**src/rtl/funnel_pkg.sv**
```systemverilog
`default_nettype none
//==============================================================================
// Package  : funnel_pkg
// Brief    : Shared constants, FSM state and beat-tag types for funnel users.
// Revision : 1.0 - initial release
//==============================================================================
package funnel_pkg;

   localparam int IN_W      = 64;
   localparam int OUT_W     = 4;
   localparam int BEATS     = IN_W / OUT_W;
   localparam int BEAT_W    = $clog2(BEATS);
   // Wide enough for the largest supported requester count (8)
   localparam int SRC_MAX_W = 3;

   typedef enum logic [0:0] {
      IDLE = 1'b0,
      PKT  = 1'b1
   } state_t;

   typedef struct packed {
      logic [SRC_MAX_W-1:0] src;
      logic                 vld;
   } beat_tag_t;

endpackage
`default_nettype wire

```
**src/rtl/rr_pick.sv**
```systemverilog
`default_nettype none
//==============================================================================
// Module   : rr_pick
// Brief    : Combinational round-robin picker: first valid at or after ptr.
// Revision : 1.0 - initial release
//==============================================================================
module rr_pick
   import funnel_pkg::*;
#(
   parameter int N = 4,
   parameter int W = (N > 1) ? $clog2(N) : 1
) (
   input  logic [N-1:0] i_valid,
   input  logic [W-1:0] i_ptr,
   output logic [N-1:0] o_onehot,
   output logic [W-1:0] o_idx,
   output logic         o_any
);

   logic [W-1:0] w_c;

   always_comb begin
      o_onehot = '0;
      o_idx    = '0;
      o_any    = 1'b0;
      w_c      = '0;
      for (int i = 0; i < N; i++) begin
         w_c = W'((int'(i_ptr) + i) % N);
         if (!o_any && i_valid[w_c]) begin
            o_any       = 1'b1;
            o_idx       = w_c;
            o_onehot[w_c] = 1'b1;
         end
      end
   end

endmodule
`default_nettype wire

```
**src/rtl/funnel_arbiter.sv**
```systemverilog
`default_nettype none
//==============================================================================
// Module   : funnel_arbiter
// Brief    : Round-robin packet arbiter feeding one 64->4 funnel serializer.
// Options  : FUNNEL_ARB_STATS_EN adds per-requester word and fill counters.
// Revision : 1.0 - initial release
//==============================================================================
module funnel_arbiter
   import funnel_pkg::*;
#(
   parameter  int N_REQ = 4,
   localparam int SRC_W = (N_REQ > 1) ? $clog2(N_REQ) : 1
) (
   input  logic                  clock,
   input  logic                  reset_n,
   input  logic [N_REQ-1:0]      req_valid,
   input  logic [N_REQ-1:0]      req_last,
   input  logic [N_REQ*IN_W-1:0] req_bits,
   output logic [N_REQ-1:0]      req_ready,
   input  logic                  fun_enq_ready,
   input  logic                  fun_deq_ready,
   output logic [IN_W-1:0]       fun_enq_bits,
   output logic [SRC_W-1:0]      out_src,
   output logic                  out_vld,
   output logic                  sync_err
`ifdef FUNNEL_ARB_STATS_EN
   ,
   output logic [N_REQ*32-1:0]   stat_words,
   output logic [31:0]           stat_fill
`endif
);

   state_t            r_state, w_state_nxt;
   logic [SRC_W-1:0]  r_rr_ptr, w_rr_nxt;
   logic [SRC_W-1:0]  r_grant, w_grant_nxt;
   beat_tag_t         r_tag;
   logic [BEAT_W-1:0] r_beat;
   logic              r_sync_err;

   logic [N_REQ-1:0]  w_pick_oh;
   logic [SRC_W-1:0]  w_pick_idx;
   logic              w_pick_any;
   logic [SRC_W-1:0]  w_sel_src;
   logic [N_REQ-1:0]  w_sel_oh;
   logic              w_take;
   logic              w_fill;
   logic              w_bound;
   logic [IN_W-1:0]   w_words [N_REQ];
   logic              w_tag_unused;

   for (genvar gi = 0; gi < N_REQ; gi++) begin : g_words
      assign w_words[gi] = req_bits[gi*IN_W +: IN_W];
   end

   rr_pick #(.N(N_REQ), .W(SRC_W)) u_rr_pick (
      .i_valid  (req_valid),
      .i_ptr    (r_rr_ptr),
      .o_onehot (w_pick_oh),
      .o_idx    (w_pick_idx),
      .o_any    (w_pick_any)
   );

   // Gated by reset so nothing is offered to the funnel while it is held in reset
   assign w_bound = fun_enq_ready & reset_n;

   always_comb begin
      w_state_nxt = r_state;
      w_rr_nxt    = r_rr_ptr;
      w_grant_nxt = r_grant;
      w_sel_src   = '0;
      w_sel_oh    = '0;
      w_take      = 1'b0;
      w_fill      = 1'b0;
      case (r_state)
         IDLE: begin
            w_sel_src = w_pick_idx;
            w_sel_oh  = w_pick_oh;
            w_take    = w_pick_any;
            if (w_bound && w_pick_any) begin
               w_rr_nxt = (w_pick_idx == SRC_W'(N_REQ - 1)) ? '0 : w_pick_idx + 1'b1;
               if (!req_last[w_pick_idx]) begin
                  w_state_nxt = PKT;
                  w_grant_nxt = w_pick_idx;
               end
            end
         end
         PKT: begin
            w_sel_src = r_grant;
            w_sel_oh  = N_REQ'(1) << r_grant;
            w_take    = req_valid[r_grant];
            if (w_bound) begin
               if (!w_take)
                  w_fill = 1'b1;
               else if (req_last[r_grant])
                  w_state_nxt = IDLE;
            end
         end
         default: w_state_nxt = IDLE;
      endcase
   end

   assign req_ready    = (w_bound && w_take) ? w_sel_oh : '0;
   assign fun_enq_bits = (w_bound && w_take) ? w_words[w_sel_src] : '0;
   assign out_src      = w_bound ? w_sel_src : r_tag.src[SRC_W-1:0];
   assign out_vld      = w_bound ? w_take : r_tag.vld;
   assign sync_err     = r_sync_err;
   assign w_tag_unused = ^r_tag.src;

   always_ff @(posedge clock or negedge reset_n) begin
      if (!reset_n) begin
         r_state    <= IDLE;
         r_rr_ptr   <= '0;
         r_grant    <= '0;
         r_tag      <= '0;
         r_beat     <= '0;
         r_sync_err <= 1'b0;
      end else begin
         r_state  <= w_state_nxt;
         r_rr_ptr <= w_rr_nxt;
         r_grant  <= w_grant_nxt;
         if (w_bound)
            r_tag <= '{src: SRC_MAX_W'(w_sel_src), vld: w_take};
         if (fun_deq_ready)
            r_beat <= r_beat + 1'b1;
         if (fun_enq_ready != ((r_beat == '0) && fun_deq_ready))
            r_sync_err <= 1'b1;
      end
   end

`ifdef FUNNEL_ARB_STATS_EN
   logic [31:0] r_stat_fill;

   for (genvar gs = 0; gs < N_REQ; gs++) begin : g_stats
      logic [31:0] r_cnt;
      always_ff @(posedge clock or negedge reset_n) begin
         if (!reset_n)
            r_cnt <= '0;
         else if (req_ready[gs] && (r_cnt != '1))
            r_cnt <= r_cnt + 1'b1;
      end
      assign stat_words[gs*32 +: 32] = r_cnt;
   end

   always_ff @(posedge clock or negedge reset_n) begin
      if (!reset_n)
         r_stat_fill <= '0;
      else if (w_fill && (r_stat_fill != '1))
         r_stat_fill <= r_stat_fill + 1'b1;
   end
   assign stat_fill = r_stat_fill;
`endif

endmodule
`default_nettype wire

```
**config.mk**
```make
export PLATFORM = ihp-sg13g2
export DESIGN_NAME = funnel_arbiter
export DESIGN_NICKNAME = d
export VERILOG_FILES = /design/src/rtl/funnel_pkg.sv /design/src/rtl/rr_pick.sv /design/src/rtl/funnel_arbiter.sv
export SDC_FILE = /design/constraint.sdc
export NUM_CORES = 1
export LEC_CHECK = 0
export BUFFER_PORTS_ARGS = -buffer_cell sg13g2_buf_2
export CAP_MARGIN = 20
export CORE_UTILIZATION = 30
export CTS_CLUSTER_SIZE = 6
export DETAILED_ROUTE_END_ITERATION = 6
export GPL_ROUTABILITY_DRIVEN = 0
export PLACE_DENSITY = 0.65
export SYNTH_ARGS = -nofsm -noshare
export SYNTH_HDL_FRONTEND = slang
export SYNTH_HIERARCHICAL = 1
export SYNTH_SLANG_ARGS = --single-unit
```
**constraint.sdc**
```tcl
create_clock -name clock -period 1.7 [get_ports clock]
set_input_delay 0.085 -clock clock [delete_from_list [all_inputs] [get_ports clock]]
set_output_delay 0.085 -clock clock [all_outputs]
set_load 0.05 [all_outputs]
```
* Word-level counts from Yosys, hierarchy flattened *
Index checks and enable logic that the tools add are counted.

operators by class
  $lt $le $gt $ge = 11
  bitwise operators = 7
  $add $sub $neg = 5
  muxes and demuxes = 51
  shift operators = 1
  eq/ne operators = 2
  reductions and logical operators = 16

operator list
  kind                                                                   number
  64-bit two-way mux                                                     3
  64-bit binary-select mux with 2-bit select                             1
  1-bit two-way mux                                                      21
  4-bit two-way mux                                                      5
  2-bit by 3-bit < comparator with 1-bit output, second input constant   6
  1-bit binary-select mux with 2-bit select                              7
  2-bit two-way mux                                                      6
  4-bit OR                                                               3
  1-bit logical AND                                                      10
  1-bit demux with 2-bit select                                          4
  2-bit by 1-bit >= comparator with 1-bit output, second input constant  4
  4-bit case mux with 2 select lines                                     1
  2-bit by 1-bit adder with 2-bit output, second input constant          2
  2-bit adder, second input constant                                     2
  4-bit by 1-bit adder with 4-bit output, second input constant          1
  4-bit logical NOT                                                      1
  1-bit case mux with 2 select lines                                     2
  2-bit case mux with 2 select lines                                     1
  1-bit by 2-bit left shift with 4-bit output, first input constant      1
  3-bit >= comparator, second input constant                             1
  1-bit logical NOT                                                      3
  2-bit inverter with 3-bit output                                       1
  3-bit AND reduction                                                    1
  2-bit == test, second input constant                                   1
  4 further kinds                                                        5

word-level totals
  logic and storage cells = 100
  input port bits = 268
  bits in registers = 13

* Logic depth before layout (Yosys ltp) *
Gate-level depths: netlist (run 1).

  word-level depth = 18
  mapped depth = 10
  depth with buffers taken out = 7

* Cells and area by module *
Netlist (run 1), hierarchy kept.

modules (own cells, without submodules)
  module          seq. area each (um^2)  area each (um^2)  cells each  instances
  funnel_arbiter  636.9                  4989.5            226         1
  rr_pick         0.0                    303.0             31          1

* Worst setup path before layout (run 1) *
OpenSTA, ideal clock, no wires.

  path kind = register to output
  from = register r_rr_ptr[1]
  to = output fun_enq_bits[12]
  setup slack = 7 ps
  cell stages (with the launch flop) = 10
  data arrival time = 1608 ps
  cell sequence = dfrbpq_1 buf_8 a21o_1 a221oi_1 mux2_1 buf_4 buf_16 buf_16 mux4_1 nor2b_1

on the way
  longest elaborated chain between the ends = 18

ends and longest elaborated chain
  what                                                                                             line                   RTL
  start, declared                                                                                  funnel_arbiter.sv:34   logic [SRC_W-1:0] r_rr_ptr, w_rr_nxt;
  start signal, assigned                                                                           funnel_arbiter.sv:119  r_rr_ptr <= w_rr_nxt;
  parallel branches: the longest is 11 deep, another holds 2-bit by 1-bit adder with 2-bit output  -
  2-bit two-way mux *                                                                              rr_pick.sv:29          if (!o_any && i_valid[w_c]) begin
  named net w_pick_idx[0]                                                                          funnel_arbiter.sv:41   logic [SRC_W-1:0] w_pick_idx;
  2-bit case mux with 2 select lines *                                                             funnel_arbiter.sv:74   case (r_state)
  2-bit inverter with 3-bit output (implied by the code) *                                         funnel_arbiter.sv:103  assign fun_enq_bits = (w_bound && w_take) ? w_words[w_sel_src] : '0;
  64-bit binary-select mux with 2-bit select *                                                     funnel_arbiter.sv:103
  64-bit two-way mux (implied by the code) * (2 in a row)                                          funnel_arbiter.sv:103
  64-bit two-way mux *                                                                             funnel_arbiter.sv:103
  end, declared                                                                                    funnel_arbiter.sv:22   output logic [IN_W-1:0] fun_enq_bits,

Mark *: on every way through the listed nets, which the timed path passes. The select of a mux whose other input is x is not followed.

* Final worst setup path (run 1) *
  from = register r_rr_ptr[0]
  to = output fun_enq_bits[25]

Same word-level chain as after synthesis.

==> results of run 1 <==
## Yosys cell counts (all sizes together)
master,number,area [um2]
dfrbpq,13,636.9
and4,2,29.03
or2,1,10.89
inv,9,52.62
nor2,4,29.03
nand2,13,94.35
nor2b,66,631.4
mux2,6,108.9
a21o,5,63.50
a22oi,2,21.70
buf,29,673.1
a21oi,9,81.65
and2,1,9.072
nand4,4,43.55
mux4,66,2515
xnor2,4,58.06
nor4,2,21.77
a221oi,2,29.03
o21ai,8,72.58
nand3,4,36.29
xor2,2,29.03
nand2b,5,45.36
## cell families after synthesis
logic type / Yosys count / share of synthesized area [%]
compound gates: 26 / 5.072
xor+xnor: 6 / 1.646
buf+inv: 38 / 13.71
flops: 13 / 12.03
mux: 72 / 49.57
simple gates: 102 / 17.96
## path summary, 6_finish.rpt
kind	cells after the start	slack, ns	from	to
min	2	0.08	fun_deq_ready	r_beat[0]
max	10	0.04	r_rr_ptr[0]	fun_enq_bits[25]
min reg2reg	1	0.28	r_beat[3]	r_beat[3]
min in group asynchronous	1	0.12	reset_n	r_state
max in group asynchronous	2	1.29	reset_n	r_tag[0]
max reg2reg	9	0.27	r_rr_ptr[0]	r_grant[1]
## where the power goes
part | switching, W | internal [W]
Clock | 0.0000655 | 0.0000669
Sequential | 0.0000986 | 0.000606
Combinational | 0.00229 | 0.00370
Total | 0.00245 | 0.00438
## per-stage QoR
step	instance area, um2	std cells	setup slack [ns]
after floorplan	5293	257	0.006597
after global placement	8178	616	0.09109
after detailed placement	8185	617	-0.1638
after CTS	8390	621	0.001169
after global routing	9030	625	-0.03469
final	9030	625	0.03642
## flip-flops by register name, summed over array words and instances, names as in the netlist
name,cells
r_beat,4
r_state,1
r_grant,2
r_rr_ptr,2
sync_err,1
r_tag,3
## final cells by class
type | instances | area (um2) | area share (%)
inverter | 9 | 52.62 | 0.5827
clock inverter | 1 | 5.443 | 0.06028
timing repair buffer | 393 | 4284 | 47.44
sequential | 13 | 642.3 | 7.113
clock buffer | 3 | 43.55 | 0.4822
multi-input combinational | 206 | 4003 | 44.32
## repair_timing
action | CTS | global route
hold buffers | 0 | 0
pin swaps | 1 | 1
setup buffers | 0 | 4
gates resized for setup | 31 | 99
setup endpoints to repair | 60 | 64
## layer usage
layer	GRT usage, %	wire, um	part of all wire (%)
Metal4	0	446	1.9
Metal2	24.75	12120	53
Metal3	16.81	10360	45
Metal5	0	0	0
## worst register-to-register path, stage delays in order (launching register included)
cell             delay (ns)
sg13g2_dfrbpq_2        0.21
sg13g2_buf_1           0.07
sg13g2_inv_1           0.05
sg13g2_o21ai_1         0.08
sg13g2_a21oi_2         0.10
sg13g2_buf_1           0.12
sg13g2_mux4_1          0.23
sg13g2_nor4_1          0.26
sg13g2_buf_1           0.14
sg13g2_o21ai_1         0.06
==> impl_metrics.env, run 1 <==
export IMPL_total_power_w=0.006831
export IMPL_initial_drc_count=153
export IMPL_vert_die_dim_um=167.8
export IMPL_number_of_max_fanout_violations_in_the_final_report=0
export IMPL_timing_clock_skew_ns=0.001544
export IMPL_grt_setup_unrepaired="yes"
export IMPL_n_fill_cell=940
export IMPL_path_delay_family="buffers and inverters"
export IMPL_synthesized_instance_count=257
export IMPL_clock_buffer_count_from_cts=3
export IMPL_proportion_of_layout_cells_with_a_drive_suffix_above_1_pct=64.80
export IMPL_ys_seq_area_share_pct=12.03
export IMPL_critical_path_max_stage_delay_ns=0.21
export IMPL_placeableCoreArea_um2=17030
export IMPL_placementRows=34
export IMPL_finalHoldViolCount=0
export IMPL_crit_path_frequent_cell="sg13g2_buf_4"
export IMPL_worst_skew_pair_late_latency_ns=0.17
export IMPL_area_delta_synth_final_pct=70.62
export IMPL_whs_ns=0.08475
export IMPL_antenna_cells=0
export IMPL_full_die_area_um2=28170
export IMPL_clock_tree_htree_level_count=1
export IMPL_synth_distinct_cells=28
export IMPL_grt_usage_pct=10.18
export IMPL_number_of_pins_exceeding_their_max_slew_limit_in_the_final_report=0
export IMPL_initial_utilization_pct=31.08
export IMPL_overflow=0
export IMPL_timing_critical_path_buf_inv=5
export IMPL_final_setup_vio_count=0
export IMPL_final_core_utilization_pct=53.04
export IMPL_required_ns=1.62
export IMPL_worstPathMaxFanout=8
export IMPL_buffer_ports_inserted=339
export IMPL_fin_setup_tns_ns=0
export IMPL_grt_antenna_before_repair=0
export IMPL_min_period_ns=1.664
export IMPL_crit_chain="buf_1 > inv_1 > o21ai_1 > a21oi_2 > mux2_1 > buf_4 > buf_2 > mux4_1 > nor2b_1 > buf_4"
export IMPL_tritonroute_pass_1_iters=4
export IMPL_grt_max_degree=9
export IMPL_timing_hold_worst_class="primary input to flip-flop"
export IMPL_critical_path_slowest_cell="sg13g2_dfrbpq_2"
export IMPL_period_share_pct=97.86
export IMPL_max_freq_mhz=601.1
export IMPL_average_wire_per_cell_in_the_routed_design_um=36.68
export IMPL_synth_fp_nets=525
export IMPL_worst_ep_arrival_time_ns=1.58
export IMPL_startpoint_type="flip-flop"
export IMPL_layout_cells_most_common_list="sg13g2_buf_2 (295), sg13g2_mux4_1 (66), sg13g2_nor2b_1 (41), sg13g2_buf_4 (41), sg13g2_buf_8 (31)"
export IMPL_clock_root_buffer="sg13g2_buf_4"
export IMPL_drc=0
export IMPL_relative_max_transition_margin_pct=87.13
export IMPL_synth_warnings=4
export IMPL_mappedNetlistArea_um2=5293
export IMPL_die_x_um=167.8
export IMPL_total_leakage_power_nw=592.5
export IMPL_grt_pass1_wl_mm=31.56
export IMPL_drt_total_wl_mm=22.92
export IMPL_mostFrequentLayoutCell="sg13g2_buf_2"
export IMPL_result_of_the_run="finished clean"
export IMPL_clock_tree_buffer_depth=2
export IMPL_final_nets=894
export IMPL_postRouteAntennaNets=0
export IMPL_clk_pin_slew_ns=0.05
export IMPL_clock_sink_count=13
export IMPL_power_per_cell_area_nw_per_um2=756.4
export IMPL_post_drt_via_cell_ratio=5.678
export IMPL_hpwlAfterDp_mm=20.35
export IMPL_postSynthRegisterBits=13
export IMPL_power_ir_vdd_worst_v=0.007960
export IMPL_crit_type="flip-flop to output port"
export IMPL_synthesis_area_per_instance_um2=20.59
export IMPL_setup_worst_path_end_class="output port"
export IMPL_max_cap_violations=0
export IMPL_worst_pin_slew_ns=0.3227
export IMPL_cts_tree="done"
export IMPL_floorplan_tapcells=0
export IMPL_num_vias=3549
export IMPL_num_io_pins=340
export IMPL_grt_pass1_vias=3908
(Power assumes the default switching activity.)
==> run 2, diff against run 1 <==
PLACE_DENSITY = 0.75   (was 0.65)
==> impl_metrics.env, run 2 (same netlist as run 1, synthesis figures left out) <==
export IMPL_worst_ep_arrival_time_ns=1.56
export IMPL_worst_skew_pair_late_latency_ns=0.17
export IMPL_power_ir_vdd_worst_v=0.01118
export IMPL_die_x_um=167.8
export IMPL_area_delta_synth_final_pct=72.81
export IMPL_antenna_cells=0
export IMPL_flip_flop_count_of_the_largest_register_all_copies_and_words_added=4
export IMPL_grt_max_degree=9
export IMPL_grt_usage_pct=10.10
export IMPL_hpwlAfterDp_mm=20.05
export IMPL_timing_clock_skew_ns=0.0008437
export IMPL_min_period_ns=1.645
export IMPL_result_of_the_run="finished clean"
export IMPL_cts_tree="done"
export IMPL_total_power_w=0.006969
export IMPL_max_freq_mhz=607.8
export IMPL_timing_hold_worst_class="primary input to flip-flop"
export IMPL_largest_register="r_beat"
export IMPL_final_core_utilization_pct=53.72
export IMPL_mostFrequentLayoutCell="sg13g2_buf_2"
export IMPL_initial_utilization_pct=31.08
export IMPL_finalWorstSetupSlack_ns=0.05461
export IMPL_final_nets=893
export IMPL_cts_hold_buffers_added=0
export IMPL_grt_pass1_vias=3830
export IMPL_max_cap_violations=0
export IMPL_num_io_pins=340
export IMPL_final_standard_cell_area_without_fillers_um2=9146
export IMPL_layout_cells_most_common_list="sg13g2_buf_2 (287), sg13g2_mux4_1 (66), sg13g2_buf_4 (48), sg13g2_nor2b_1 (38), sg13g2_buf_8 (38)"
export IMPL_floorplan_tapcells=0
export IMPL_clk_pin_slew_ns=0.05
export IMPL_drc=0
export IMPL_clock_sink_count=13
export IMPL_vert_die_dim_um=167.8
export IMPL_clock_root_buffer="sg13g2_buf_4"
export IMPL_clock_tree_buffer_depth=2
export IMPL_power_per_cell_area_nw_per_um2=761.9
export IMPL_tritonroute_pass_1_iters=4
export IMPL_grt_pass1_wl_mm=31.36
export IMPL_placeableCoreArea_um2=17030
export IMPL_total_leakage_power_nw=590.4
export IMPL_number_of_pins_exceeding_their_max_slew_limit_in_the_final_report=0
export IMPL_detailedPlace_worstSlack_ns=-0.05272
export IMPL_required_ns=1.62
export IMPL_top_regs="r_beat: 4 flops, r_tag: 3 flops"
export IMPL_postRouteAntennaNets=0
export IMPL_number_of_max_fanout_violations_in_the_final_report=0
export IMPL_worst_pin_slew_ns=0.3393
export IMPL_placementRows=34
export IMPL_ff2ff_path_depth=9
export IMPL_proportion_of_layout_cells_with_a_drive_suffix_above_1_pct=66.19
export IMPL_fin_setup_tns_ns=0
export IMPL_final_setup_vio_count=0
export IMPL_worstPathMaxFanout=8
export IMPL_period_share_pct=96.79
export IMPL_startpoint_type="flip-flop"
export IMPL_average_wire_per_cell_in_the_routed_design_um=36.48
export IMPL_setup_worst_path_end_class="output port"
export IMPL_full_die_area_um2=28170
export IMPL_initial_drc_count=190
export IMPL_post_drt_via_cell_ratio=5.774
export IMPL_crit_type="flip-flop to output port"
export IMPL_buffer_ports_inserted=339
export IMPL_overflow=0
export IMPL_placed_cell_area_um2=8150
export IMPL_min_delay_path_depth=2
export IMPL_grt_setup_unrepaired="yes"
export IMPL_relative_max_transition_margin_pct=86.47
export IMPL_num_vias=3603
export IMPL_finalHoldViolCount=0
export IMPL_clock_buffer_count_from_cts=3
export IMPL_grt_antenna_before_repair=0
export IMPL_drt_total_wl_mm=22.77
export IMPL_clock_tree_htree_level_count=1
## run 2: cell types whose count changed in the layout (fill, tap and decap cells not counted), moves of 3 or more
cell,change
sg13g2_nor2b_2,+3
sg13g2_nor2b_1,-3
sg13g2_buf_8,+7
sg13g2_buf_4,+7
sg13g2_buf_2,-8
sg13g2_buf_1,-6
## run 2: power by group
part	total, W	internal [W]	switching (W)
combinational	0.00612	0.00382	0.00230
sequential	0.000718	0.000606	0.000111
clock	0.000133	0.0000669	0.0000653
## run 2: metrics by stage
stage / cells / hold WS (ns)
after floorplan: 257 / 0.1582
after CTS: 617 / 0.07716
after global routing: 624 / 0.07540
after global placement: 612 / 0.2585
after detailed placement: 613 / 0.2652
final: 624 / 0.07943
## run 2: layout make-up
type	instances	area (um2)
clock inverter	1	5.443
clock buffer	3	43.55
multi-input combinational	206	4013
inverter	9	52.62
timing repair buffer	392	4389
fill	935	7880
sequential	13	642.3
## run 2: worst paths after layout
check / from / to / slack (ns)
hold reg to reg: sync_err / sync_err / 0.29
hold / removal: fun_deq_ready / r_beat[0] / 0.08
min in group asynchronous: reset_n / r_beat[1] / 0.13
setup reg to reg: r_rr_ptr[0] / r_grant[1] / 0.12
max in group asynchronous: reset_n / r_state / 1.32
setup / recovery: r_rr_ptr[1] / fun_enq_bits[26] / 0.05
## run 2: worst max-delay path: stages (launching register included)
cell and delay (ns):
sg13g2_dfrbpq_2 0.23, sg13g2_buf_8 0.09, sg13g2_a21oi_2 0.05, sg13g2_o21ai_1 0.12
sg13g2_a21oi_2 0.09, sg13g2_mux2_2 0.16, sg13g2_buf_4 0.12, sg13g2_buf_4 0.12
sg13g2_mux4_1 0.12, sg13g2_nor2b_1 0.12, sg13g2_buf_4 0.16
## run 2: repair_timing
item | 4_1_cts | 5_1_grt
pin swaps | 0 | 4
setup buffers | 0 | 7
endpoints found under the setup margin | 64 | 71
resized for setup | 42 | 107
## run 2: routing by layer
metal / routed length [um] / track usage [%]
Metal2: 13130 / 27.04
Metal3: 9125 / 14.69
Metal4: 506 / 0.1292
Metal5: 0 / 0
==> run 3, diff against run 2 <==
RECOVER_POWER = 100   (was not set)
REMOVE_ABC_BUFFERS = 1   (was not set)
==> impl_metrics.env, run 3 (same netlist as run 1, synthesis figures left out) <==
export IMPL_result_of_the_run="finished with violations"
export IMPL_violated_checks="setup timing"
export IMPL_floorplan_tapcells=0
export IMPL_overflow=0
export IMPL_mostFrequentLayoutCell="sg13g2_buf_2"
export IMPL_full_die_area_um2=28170
export IMPL_average_wire_per_cell_in_the_routed_design_um=43.14
export IMPL_gr_usage_metal4_pct=0.9691
export IMPL_worstPathMaxFanout=8
export IMPL_critical_path_max_stage_delay_ns=0.23
export IMPL_top_regs="r_beat: 4 flops, r_tag: 3 flops"
export IMPL_vert_die_dim_um=167.8
export IMPL_drc=0
export IMPL_fin_setup_tns_ns=-0.01919
export IMPL_min_period_ns=1.710
export IMPL_antenna_cells=0
export IMPL_clock_tree_htree_level_count=1
export IMPL_largest_register="r_beat"
export IMPL_timing_clock_skew_ns=0.0001385
export IMPL_post_drt_via_cell_ratio=6.369
export IMPL_critical_path_slowest_cell="sg13g2_dfrbpq_2"
export IMPL_clock_tree_buffer_depth=2
export IMPL_flip_flop_count_of_the_largest_register_all_copies_and_words_added=4
export IMPL_number_of_max_fanout_violations_in_the_final_report=0
export IMPL_max_freq_mhz=584.8
export IMPL_power_per_cell_area_nw_per_um2=808.5
export IMPL_grt_pass1_wl_mm=33.65
export IMPL_worst_skew_pair_late_latency_ns=0.17
export IMPL_num_vias=3987
export IMPL_n_fill_cell=863
export IMPL_whs_ns=0.07646
export IMPL_cts_hold_buffers_added=0
export IMPL_initial_drc_count=330
export IMPL_crit_path_frequent_cell="sg13g2_buf_8"
export IMPL_clock_root_buffer="sg13g2_buf_4"
export IMPL_proportion_of_layout_cells_with_a_drive_suffix_above_1_pct=70.45
export IMPL_buffer_ports_inserted=339
export IMPL_hpwlAfterDp_mm=21.28
export IMPL_final_setup_vio_count=2
export IMPL_regArea_um2=640.5
export IMPL_grt_usage_pct=10.98
export IMPL_path_delay_family="multiplexers"
export IMPL_grt_max_usage_layer="Metal2"
export IMPL_area_occupied_by_multi_input_gates_um2=4126
export IMPL_worst_pin_slew_ns=0.2269
export IMPL_cts_tree="done"
export IMPL_placeableCoreArea_um2=17030
export IMPL_final_nets=895
export IMPL_timing_critical_path_buf_inv=4
export IMPL_relative_max_transition_margin_pct=90.95
export IMPL_grt_setup_unrepaired="yes"
export IMPL_number_of_pins_exceeding_their_max_slew_limit_in_the_final_report=0
export IMPL_period_share_pct=100.6
export IMPL_timing_hold_worst_class="primary input to flip-flop"
export IMPL_area_delta_synth_final_pct=86.39
export IMPL_drt_total_wl_mm=27.00
export IMPL_crit_type="flip-flop to output port"
export IMPL_layout_cells_most_common_list="sg13g2_buf_2 (283), sg13g2_buf_8 (67), sg13g2_mux4_1 (66), sg13g2_nor2b_2 (56), sg13g2_buf_1 (22)"
export IMPL_total_leakage_power_nw=575.7
export IMPL_die_x_um=167.8
export IMPL_use_metal3_pct=17.34
export IMPL_grt_pass1_vias=3905
export IMPL_clock_buffer_count_from_cts=3
export IMPL_required_ns=1.62
export IMPL_grt_max_degree=9
export IMPL_fin_cells=626
export IMPL_setup_worst_path_end_class="output port"
export IMPL_finalHoldViolCount=0
export IMPL_dpl_cell_count=611
export IMPL_crit_chain="a21o_1 > a221oi_1 > mux2_2 > buf_8 > buf_8 > buf_8 > mux4_1 > nor2b_2 > buf_8"
export IMPL_power_ir_vdd_worst_v=0.007543
export IMPL_clock_sink_count=13
export IMPL_initial_utilization_pct=31.08
export IMPL_num_io_pins=340
export IMPL_finalWorstSetupSlack_ns=-0.009973
export IMPL_worst_ep_arrival_time_ns=1.62
export IMPL_groute_layer_metal2_usage_pct=26.78
export IMPL_clk_pin_slew_ns=0.05
export IMPL_placementRows=34
export IMPL_startpoint_type="flip-flop"
export IMPL_grt_antenna_before_repair=0
export IMPL_tritonroute_pass_1_iters=4
export IMPL_postRouteAntennaNets=0
export IMPL_max_cap_violations=0
## run 3: changes by cell type in the layout (fill, tap and decap cells not counted), sizes merged
cell	before	now
buf	395	397
## run 3: layout make-up
type,count,share of cell area [%]
Timing Repair Buffer,394,50.65
Multi-Input combinational cell,206,41.82
Sequential cell,13,6.493
Inverter,9,0.5334
Clock buffer,3,0.4414
Clock inverter,1,0.05518
## run 3: worst paths after layout
check	to	cells after the start	slack [ns]	startpoint
worst max-delay path	fun_enq_bits[47]	9	-0.01	r_rr_ptr[1]
worst min-delay path	r_beat[0]	2	0.08	fun_deq_ready
worst max register to register	r_grant[0]	9	0.23	r_rr_ptr[0]
worst min register to register	sync_err	1	0.29	sync_err
max in group asynchronous	r_tag[2]	2	1.23	reset_n
min in group asynchronous	r_rr_ptr[1]	1	0.17	reset_n
## run 3: layer usage
layer	part of all wire (%)	wire, um
Metal4	7.6	2060
Metal3	42	11430
Metal2	50	13510
Metal5	0	0
## run 3: power by group
part	internal [W]	total (W)	switching, W
Combinational	0.00458	0.00713	0.00255
Clock	0.0000668	0.000130	0.0000625
Sequential	0.000604	0.000712	0.000108
## run 3: per-stage QoR
| step | setup WS, ns | total power, W | utilization [%] | area (um2) |
|---|---|---|---|---|
| finish | -0.009973 | 0.007975 | 57.94 | 9865 |
| global placement | 0.08186 | 0.005966 | 47.94 | 8163 |
| global route | -0.09711 | 0.008235 | 57.94 | 9865 |
| detailed placement | 0.02422 | 0.006036 | 47.94 | 8163 |
| CTS | -0.007757 | 0.006695 | 51.63 | 8791 |
| floorplan | -1.841 | 0.004663 | - | 4619 |
## run 3: timing repair
action	in CTS	in global routing
resized for setup	97	128
pin swaps	2	4
setup buffers	2	9
setup endpoints to repair	65	67
